File: src/rtl/load_store_unit.sv
// RV32I load/store unit: one data-memory access per request over a valid/ready bus.
// Build option LSU_MISALIGN_TRAP_EN: fault misaligned accesses instead of aligning them down.
module load_store_unit #(
    parameter int TIMEOUT = 16
) (
    input  logic        clk,
    input  logic        rst,
    input  logic        start,
    input  logic        is_store,
    input  logic [2:0]  funct3,
    input  logic [31:0] base,
    input  logic [31:0] offset,
    input  logic [31:0] store_data,
    input  logic [4:0]  rd_in,
    output logic        mem_req,
    output logic        mem_we,
    output logic [31:0] mem_addr,
    output logic [31:0] mem_wdata,
    output logic [3:0]  mem_wstrb,
    input  logic        mem_ready,
    input  logic [31:0] mem_rdata,
    output logic        busy,
    output logic        done,
    output logic        wb_en,
    output logic [4:0]  wb_rd,
    output logic [31:0] wb_data,
    output logic        misaligned,
    output logic        bus_err
);
    // state  | meaning
    // IDLE   | waiting for start
    // ACCESS | bus request outstanding, watchdog running
    // DONE   | one-cycle completion pulse and writeback
    typedef enum logic [1:0] {IDLE, ACCESS, DONE} state_t;
    state_t state, state_next;

    localparam int WDW = (TIMEOUT > 0) ? $clog2(TIMEOUT + 1) : 1;
    localparam logic [WDW-1:0] WD_LOAD = WDW'(TIMEOUT);

    logic [31:0] ea_raw, ea_acc, wdata_next, load_val;
    logic [15:0] rshift;
    logic [3:0]  strb_next;
    logic        size_half, size_word, trap, wd_expire;

    logic [1:0]     lane_q;
    logic [2:0]     funct3_q;
    logic           is_store_q, mis_q, err_q;
    logic [4:0]     rd_q;
    logic [WDW-1:0] wd_cnt;

    always_comb begin
        ea_raw    = base + offset;
        size_half = (funct3[1:0] == 2'b01);
        size_word = funct3[1];
        ea_acc    = ea_raw;
`ifdef LSU_MISALIGN_TRAP_EN
        trap = (size_half && ea_raw[0]) || (size_word && (ea_raw[1:0] != 2'b00));
`else
        trap = 1'b0;
        if (size_half) ea_acc[0] = 1'b0;
        if (size_word) ea_acc[1:0] = 2'b00;
`endif
        if (!is_store)     strb_next = 4'b0000;
        else if (size_word) strb_next = 4'b1111;
        else if (size_half) strb_next = 4'b0011 << ea_acc[1:0];
        else               strb_next = 4'b0001 << ea_acc[1:0];
        wdata_next = is_store ? (store_data << {ea_acc[1:0], 3'b000}) : 32'h0;
    end

    always_comb begin
        rshift = 16'(mem_rdata >> {lane_q, 3'b000});
        if (funct3_q[1])
            load_val = mem_rdata;
        else if (funct3_q[0])
            load_val = {{16{rshift[15] & ~funct3_q[2]}}, rshift[15:0]};
        else
            load_val = {{24{rshift[7] & ~funct3_q[2]}}, rshift[7:0]};
    end

    // mem_ready has priority over expiry, so expiry is only meaningful without it
    assign wd_expire = (TIMEOUT != 0) && (wd_cnt == WDW'(1)) && !mem_ready;

    always_ff @(posedge clk or posedge rst) begin
        if (rst) state <= IDLE;
        else     state <= state_next;
    end

    always_comb begin
        state_next = state;
        case (state)
            IDLE:    if (start) state_next = trap ? DONE : ACCESS;
            ACCESS:  if (mem_ready || wd_expire) state_next = DONE;
            DONE:    state_next = IDLE;
            default: state_next = IDLE;
        endcase
    end

    always_comb begin
        busy    = (state != IDLE);
        done    = (state == DONE);
        wb_en   = done && !is_store_q && !mis_q && !err_q && (rd_q != 5'd0);
        wb_rd   = rd_q;
        bus_err = done && err_q;
`ifdef LSU_MISALIGN_TRAP_EN
        misaligned = done && mis_q;
`else
        misaligned = 1'b0;
`endif
    end

    always_ff @(posedge clk or posedge rst) begin
        if (rst) begin
            lane_q     <= 2'b00;
            funct3_q   <= 3'b000;
            is_store_q <= 1'b0;
            rd_q       <= 5'd0;
            mis_q      <= 1'b0;
            err_q      <= 1'b0;
            wd_cnt     <= '0;
            wb_data    <= 32'h0;
            mem_req    <= 1'b0;
            mem_we     <= 1'b0;
            mem_addr   <= 32'h0;
            mem_wdata  <= 32'h0;
            mem_wstrb  <= 4'b0000;
        end else begin
            case (state)
                IDLE: if (start) begin
                    lane_q     <= ea_acc[1:0];
                    funct3_q   <= funct3;
                    is_store_q <= is_store;
                    rd_q       <= rd_in;
                    mis_q      <= trap;
                    err_q      <= 1'b0;
                    wd_cnt     <= WD_LOAD;
                    mem_req    <= !trap;
                    mem_we     <= is_store && !trap;
                    mem_addr   <= trap ? 32'h0 : {ea_acc[31:2], 2'b00};
                    mem_wdata  <= trap ? 32'h0 : wdata_next;
                    mem_wstrb  <= trap ? 4'b0000 : strb_next;
                end
                ACCESS: begin
                    if (mem_ready || wd_expire) begin
                        mem_req   <= 1'b0;
                        mem_we    <= 1'b0;
                        mem_addr  <= 32'h0;
                        mem_wdata <= 32'h0;
                        mem_wstrb <= 4'b0000;
                        wd_cnt    <= '0;
                        if (mem_ready && !is_store_q) wb_data <= load_val;
                        if (!mem_ready) err_q <= 1'b1;
                    end else if (TIMEOUT != 0) begin
                        wd_cnt <= wd_cnt - WDW'(1);
                    end
                end
                default: ;
            endcase
        end
    end
endmodule

File: config.mk
export PLATFORM = ihp-sg13g2
export DESIGN_NAME = load_store_unit
export DESIGN_NICKNAME = d
export VERILOG_FILES = /design/src/rtl/load_store_unit.sv
export SDC_FILE = /design/constraint.sdc
export NUM_CORES = 1
export LEC_CHECK = 0
export BUFFER_PORTS_ARGS = -buffer_cell sg13g2_buf_2
export CORE_MARGIN = 22
export CORE_UTILIZATION = 48
export CTS_BUF_LIST = sg13g2_buf_8
export CTS_CLUSTER_SIZE = 8
export DETAILED_ROUTE_END_ITERATION = 6
export HOLD_SLACK_MARGIN = 0.02
export PLACE_DENSITY_LB_ADDON = 0.05
export SETUP_SLACK_MARGIN = 0.2
export SLEW_MARGIN = 10
export SYNTH_ARGS = -nofsm -noshare
export SYNTH_HDL_FRONTEND = slang
export SYNTH_SLANG_ARGS = --single-unit
File: constraint.sdc
create_clock -name clk -period 2.5 [get_ports clk]
set_clock_uncertainty 0.15 [all_clocks]
set_input_delay 0 -clock clk [delete_from_list [all_inputs] [get_ports clk]]
set_output_delay 0 -clock clk [all_outputs]
set_load 0.05 [all_outputs]
==> flow_metrics.tcl, run 1 <==
set metrics [dict create \
    seqCellArea_um2 5830 \
    crit_type "in2reg" \
    clock_network_latency_to_the_later_pin_of_the_worst_skew_pair_ns 0.30 \
    dieArea_um2 42900 \
    worst_hold_slack_after_final_layout_ns 0.0627 \
    die-height_um 207 \
    tns_ns 0 \
    timing.critical_path.fanout_max 5 \
    power_report.internal_total_mw 6.67 \
    drt_drc_violations_left 0 \
    synthDominantCellAreaShare_pct 45.6 \
    drt_pre_antenna_iters 5 \
    finish.net_count 1487 \
    largest_net_degree_at_the_start_of_global_routing 17 \
    globalRouteOverflowTotal 0 \
    synthesis.area_per_instance_um2 15.4 \
    layout-drive-gt1-share_pct 22.9 \
    cts_tree "done" \
    numCtsBuffers 49 \
    rsz0062_at_grt "true" \
    worst_hold_path_class "in2reg" \
    groute.layer.metal3.usage_pct 17.3 \
    clkSinkCount 119 \
    detailedRoute.firstIterationViolations 389 \
    slew_worst_pin_ns 0.688 \
    clock_power_share_pct 20.4 \
    synthCells 830 \
    worst-endpoint-required_ns 2.51 \
    std_cell_rows 42 \
    number_of_max_slew_violations_in_the_final_report 0 \
    ys_warn_count 1 \
    antenna_found_initial 0 \
    busiest_layer "Metal2" \
    synth-seq-cells 119 \
    drt-total-wl_um 38000 \
    first_global_vias 7921 \
    final.fill_count 1078 \
    sw_frac_of_total_pct 35.9 \
    port_buffers 249 \
    comb_power_share_pct 39.8 \
    hold_viol_final 0 \
    final_util_pct 75.6 \
    grt_util_metal2_pct 30.2 \
    drv.max_cap_violation_count 0 \
    groute.layer.metal4.usage_pct 0.291 \
    detailedPlacementHpwl_um 26200 \
    clock_tree.buffer_depth 3 \
    power.density_cell_area_nw_per_um2 533 \
    count_of_nets_left_with_antenna_violations_after_detail_routing 0 \
    synthTopCellsByArea "dfrbpq_1, o21ai_1, nand2_1" \
    worst_setup_path_start_kind "input pin" \
    critical_path.endpoint_type "flip-flop" \
    outcome "finished, violations left" \
    die_w_um 207 \
    place_congestion 0.584 \
    max_freq_mhz 450 \
    timing.max_slew.rel_slack_pct 72.6 \
    synth.largest_area_cell "dfrbpq_1" \
    antenna-diode-count 0 \
    netlist-cell-type-count 34 \
    violated_checks "max-fanout violations" \
    power.total_mw 10.4 \
    power.sequential.fraction_pct 39.8 \
    htree_num_levels 5 \
    routed_via_density 5.82 \
    track_usage_pct 11.6 \
    wl_per_cell_um 28.1 \
    core_um2 25800 \
    area_of_the_multi_input_gates_um2 6150 \
    mappedNetlistArea_um2 12800 \
    area.growth.synth_to_final_pct 52.7 \
    num_io_pins 253 \
    setup_viol 0 \
    metal4_wirelength_um 1460 \
    metal3_length_um 16100 \
    synth.yosys.seq_area_share_pct 45.6 \
    initial_utilization_pct 49.5 \
    tap-cell-count 0 \
    worst-endpoint-arrival_ns 2.24 \
    cts-root-buf "buf_8" \
    net-switching-power_mw 3.73 \
    vdd_drop_max_uv 15900 \
    vias 7875 \
    metal2Wirelength_um 20400 \
    cts.reportedPaths.clkPinSlew_ns 0.02 \
    static-leakage-power_nw 585 \
    layout.cells.most_common "buf_2" \
    drv_fanout 1 \
    mostFrequentLayoutCells "buf_2, dlygate4sd3_1, nand2_1" \
    final_period_minus_worst_setup_slack_ns 2.22 \
    timing.final.crit_share_pct 88.9 \
    grt_pass1_wl_um 56600 \
]
power by group through the flow:
| stage | clock, mW | sequential (mW) | combinational [mW] |
|---|---|---|---|
| 6_report | 2.12 | 4.14 | 4.14 |
| 5_1_grt | 2.23 | 4.21 | 4.43 |
| 4_1_cts | 2.12 | 4.12 | 4.07 |
| 3_5_place_dp | 0 | 4.13 | 3.74 |
| 3_3_place_gp | 0 | 4.12 | 3.72 |
| 2_1_floorplan | 0 | 5.29 | 1.35 |
area by class of cell:
cell class	instances	area share, %
Multi-Input combinational cell	585	31.5
Inverter	66	1.85
Timing Repair Buffer	522	30.5
Tie cell	3	0.112
Sequential cell	119	29.9
Clock inverter	9	0.251
Clock buffer	49	5.92
cells in the mapped netlist:
cell	count
a221oi_1	17
nand3_1	7
or2_1	12
nand4_1	2
nor4_1	4
and3_1	2
dfrbpq_1	119
nor4_2	1
a21o_1	21
xnor2_1	37
and2_1	12
inv_1	66
nor2_1	51
xor2_1	23
buf_1	53
a21oi_1	30
and4_1	1
a22oi_1	66
and3_2	1
mux4_1	8
nor3_1	9
nand2b_1	15
nor2_2	1
tielo	1
nor2b_1	8
a21oi_2	1
nand2_1	120
buf_2	5
mux2_1	25
buf_4	1
nand3b_1	2
nor3_2	1
or3_1	3
o21ai_1	105
flip-flops by register name, indices dropped and copies added (netlist names), 2 cells and up:
| name | flops |
|---|---|
| mem_wdata | 32 |
| funct3_q | 3 |
| lane_q | 2 |
| wd_cnt | 5 |
| state | 2 |
| wb_rd | 5 |
| wb_data | 32 |
| mem_wstrb | 4 |
| mem_addr | 30 |
per-layer routing:
layer,vias up,part of all wire [%]
Metal2,3638,54
Metal5,-,0
Metal4,0,3.8
Metal3,251,42
Metal1,3986,-
cell families after synthesis:
kind of cell,after synthesis,share of synthesized area [%]
buffers and inverters,125,6.29
AND/OR/NAND/NOR,252,16.0
XOR/XNOR,60,6.81
other,1,0.0568
flip-flops,119,45.6
multiplexers,33,5.93
AO/OA/AOI/OAI,240,19.3
worst max-delay path: stages:
cell and delay (ns):
dlygate4sd3_1 0.36, buf_2 0.09, a21o_1 0.13, a21oi_2 0.12, a221oi_1 0.10, buf_2 0.11
nor4_2 0.19, nor2b_1 0.16, a21oi_1 0.23, o21ai_1 0.17, xnor2_1 0.12, dlygate4sd3_1 0.39
o21ai_1 0.08
path summary, 6_finish.rpt:
path	from	endpoint	slack (ns)	depth (start not counted)
max in group asynchronous	rst	mem_addr[9]	1.26	6
min	base[6]	mem_addr[6]	0.06	6
max reg2reg	state[1]	mem_wdata[1]	0.41	10
max	base[0]	mem_addr[17]	0.28	13
min reg2reg	mem_addr[22]	mem_addr[22]	0.13	2
min in group asynchronous	rst	wb_data[16]	0.21	3
per-stage QoR:
step,worst slack (ns),instance area [um^2],instances
6_report,0.277,19500,1353
5_1_grt,0.166,19500,1353
4_1_cts,0.247,19400,1340
3_5_place_dp,0.294,15100,1094
3_3_place_gp,0.392,15100,1094
2_1_floorplan,0.755,12800,832
what timing repair did:
action | in CTS | in global routing
gates resized for setup | 0 | 2
hold buffers | 188 | 0
setup endpoints to repair | 0 | 14
hold endpoints to repair | 118 | 0
setup buffers | 0 | 13
Note: power is estimated with default switching activity, not from simulation.
==> inputs of run 2 (changes only) <==
--- a/config.mk
+++ b/config.mk
@@ -5,9 +5,10 @@
 export SDC_FILE = /design/constraint.sdc
 export NUM_CORES = 1
 export LEC_CHECK = 0
+export ABC_AREA = 1
 export BUFFER_PORTS_ARGS = -buffer_cell sg13g2_buf_2
 export CORE_MARGIN = 22
-export CORE_UTILIZATION = 48
+export CORE_UTILIZATION = 40
 export CTS_BUF_LIST = sg13g2_buf_8
 export CTS_CLUSTER_SIZE = 8
 export DETAILED_ROUTE_END_ITERATION = 6
==> run 2 against run 1 <==
  * The run still ends with max-fanout violations unresolved
  * First-iteration DRC count up 2.3%
  * Synthesized area up 1.4%
  * Via count up 4.8%
  * Sequential power down 1%
  * Combinational power up 3%
  * Register-to-register slack better by 0.07 ns
  * Synthesized cell count up 17%
  * Utilization down 12 points
  * Critical path type unchanged
  * Clock-buffer cell count unchanged
  * Worst hold slack worse by 0.050 ns
  * Clock power about the same
  * Sequential share of layout area down 1.1 points
==> flow_metrics.tcl, run 2 <==
set metrics [dict create \
    worst_hold_path_class "in2reg" \
    violated_checks "max-fanout violations" \
    critical-path-max-stage-delay_ns 0.37 \
    crit_type "in2reg" \
    max_freq_mhz 451 \
    clock_network_latency_to_the_later_pin_of_the_worst_skew_pair_ns 0.30 \
    mostFrequentLayoutCells "buf_2, dlygate4sd3_1, o21ai_1" \
    tap-cell-count 0 \
    place_congestion 0.586 \
    final_util_pct 63.5 \
    power_report.internal_total_mw 6.70 \
    hold_viol_final 0 \
    synth.yosys.seq_area_share_pct 45.0 \
    drt_drc_violations_left 0 \
    area.growth.synth_to_final_pct 56.3 \
    drv.max_cap_violation_count 0 \
    timing.max_slew.rel_slack_pct 84.5 \
    largest_net_degree_at_the_start_of_global_routing 17 \
    initial_utilization_pct 40.6 \
    die-height_um 224 \
    cts-root-buf "buf_8" \
    hp-start "offset[22]" \
    r2r_setup_slack_ns 0.48 \
    numCtsBuffers 49 \
    clkSinkCount 119 \
    vias 8251 \
    detailedPlace.worstSlack_ns -0.0439 \
    clock_power_share_pct 20.2 \
    critical_path.endpoint_type "flip-flop" \
    synth-seq-cells 119 \
    setup_viol 0 \
    synth.largest_area_cell "dfrbpq_1" \
    drt_pre_antenna_iters 4 \
    outcome "finished, violations left" \
    wl_per_cell_um 24.4 \
    yosys-top-cells-count "o21ai_1, inv_1, nand2_1, dfrbpq_1, a21oi_1" \
    track_usage_pct 9.88 \
    synthDominantCellAreaShare_pct 45.0 \
    slew_worst_pin_ns 0.388 \
    synth_most_common_cell "o21ai_1" \
    vdd_drop_max_uv 11200 \
    synth-main-ff-cell "dfrbpq_1" \
    htree_num_levels 5 \
    worst-endpoint-arrival_ns 2.25 \
    worst-endpoint-required_ns 2.53 \
    largestRegisters "mem_wdata x32, wb_data x32, mem_addr x30" \
    final_period_minus_worst_setup_slack_ns 2.22 \
    crit_path_slowest_cell "dlygate4sd3_1" \
    globalRouteOverflowTotal 0 \
    num_io_pins 253 \
    routed_via_density 5.32 \
    timing.hold.worst_endpoint "mem_addr[23]" \
    drt-total-wl_um 37900 \
    ys_warn_count 1 \
    net-switching-power_mw 3.76 \
    timing.critical_path.fanout_max 3 \
    layout-drive-gt1-share_pct 23.7 \
    netlist-cell-type-count 26 \
    drv_fanout 1 \
    synthTopCellsByArea "dfrbpq_1, o21ai_1, nand2_1" \
    layout_setup_ws_ns 0.283 \
    comb_power_share_pct 40.8 \
    core_um2 31900 \
    detailedPlacementHpwl_um 28500 \
    power.density_cell_area_nw_per_um2 517 \
    clock_tree.buffer_depth 3 \
    sw_frac_of_total_pct 36.0 \
    cts_tree "done" \
    first_global_vias 8463 \
    dieArea_um2 50200 \
    count_of_nets_left_with_antenna_violations_after_detail_routing 0 \
    port_buffers 249 \
    timing.critical_path.mode_cell "nand2_2" \
    die_w_um 224 \
    power.sequential.fraction_pct 39.0 \
    worst_hold_path.num_cells 8 \
    antenna_found_initial 0 \
    std_cell_rows 47 \
    finish.net_count 1684 \
    r2r_start "state[0]" \
    rsz0062_at_grt "true" \
    number_of_max_slew_violations_in_the_final_report 0 \
    grt_pass1_wl_um 57300 \
    antenna-diode-count 0 \
    detailedRoute.firstIterationViolations 398 \
    layout.cells.most_common "buf_2" \
    synthCells 970 \
    r2r-end "mem_addr[19]" \
    synthesis.area_per_instance_um2 13.4 \
    timing.final.crit_share_pct 88.7 \
    worst_setup_path_start_kind "input pin" \
    cts.reportedPaths.clkPinSlew_ns 0.02 \
    r2r_cells 15 \
    mappedNetlistArea_um2 13000 \
    static-leakage-power_nw 894 \
]
[run 2: how the worst max path moves through the flow]
stage	slack, ns	cells past startpoint	to	startpoint
floorplan	0.28	33	mem_addr[30]	base[0]
global placement	-0.004	39	mem_addr[31]	base[0]
detailed placement	-0.04	39	mem_addr[31]	base[0]
CTS	0.21	14	mem_addr[2]	state[0]
global route	0.07	34	mem_addr[30]	offset[0]
finish	0.28	27	mem_addr[30]	offset[10]
[run 2: worst max-delay path: cells and delay by family]
kind / cells / cell delay (ns)
buffers and inverters: 3 / 0.81
AND/OR/NAND/NOR: 24 / 1.43
[run 2: area by class of cell]
cell class              count  area, um^2
fillers                  1672       11600
flip-flops and latches    119        5830
inverters                 161         887
multi-input cells         641        5930
repair buffers            568        6380
clock inverters             9        49.0
tie cells                   3        21.8
clock buffers              49        1160
[run 2: kinds of logic after synthesis]
group / count (synthesis) / share of synthesized area [%]
and+or+nand+nor: 317 / 20.1
xor gates and xnor gates: 11 / 1.23
buffers and inverters: 209 / 9.58
AOI/OAI and AO/OA: 292 / 21.1
DFF: 119 / 45.0
muxes: 21 / 2.94
other: 1 / 0.0560
[run 2: routing by layer]
metal   wire (um)  track usage [%]
Metal2      19600             23.9
Metal3      17400             16.3
Metal4        859            0.131
Metal5          0                0
[run 2: power groups by stage]
stage               logic (mW)  clock network, mW  registers (mW)
floorplan                 1.50                  0            5.17
global placement          3.85                  0            4.10
detailed placement        3.87                  0            4.10
CTS                       4.25               2.14            4.09
global route              4.62               2.24            4.16
finish                    4.27               2.12            4.08
[run 2: metrics by stage]
step	hold slack [ns]	cells	total power [mW]	instance area (um^2)	TNS (ns)
global route	0.0247	1550	11.0	20300	0
finish	0.0131	1550	10.5	20300	0
floorplan	-0.0506	972	6.67	13000	0
global placement	0.0394	1289	7.95	15700	-0.00363
CTS	0.0209	1543	10.5	20100	0
detailed placement	0.0419	1289	7.97	15700	-0.0646
[run 2: timing repair]
item,in CTS,in global routing
gates resized for setup,0,28
setup endpoints to repair,0,22
hold endpoints to repair,125,0
hold buffers,196,0
setup buffers,0,10
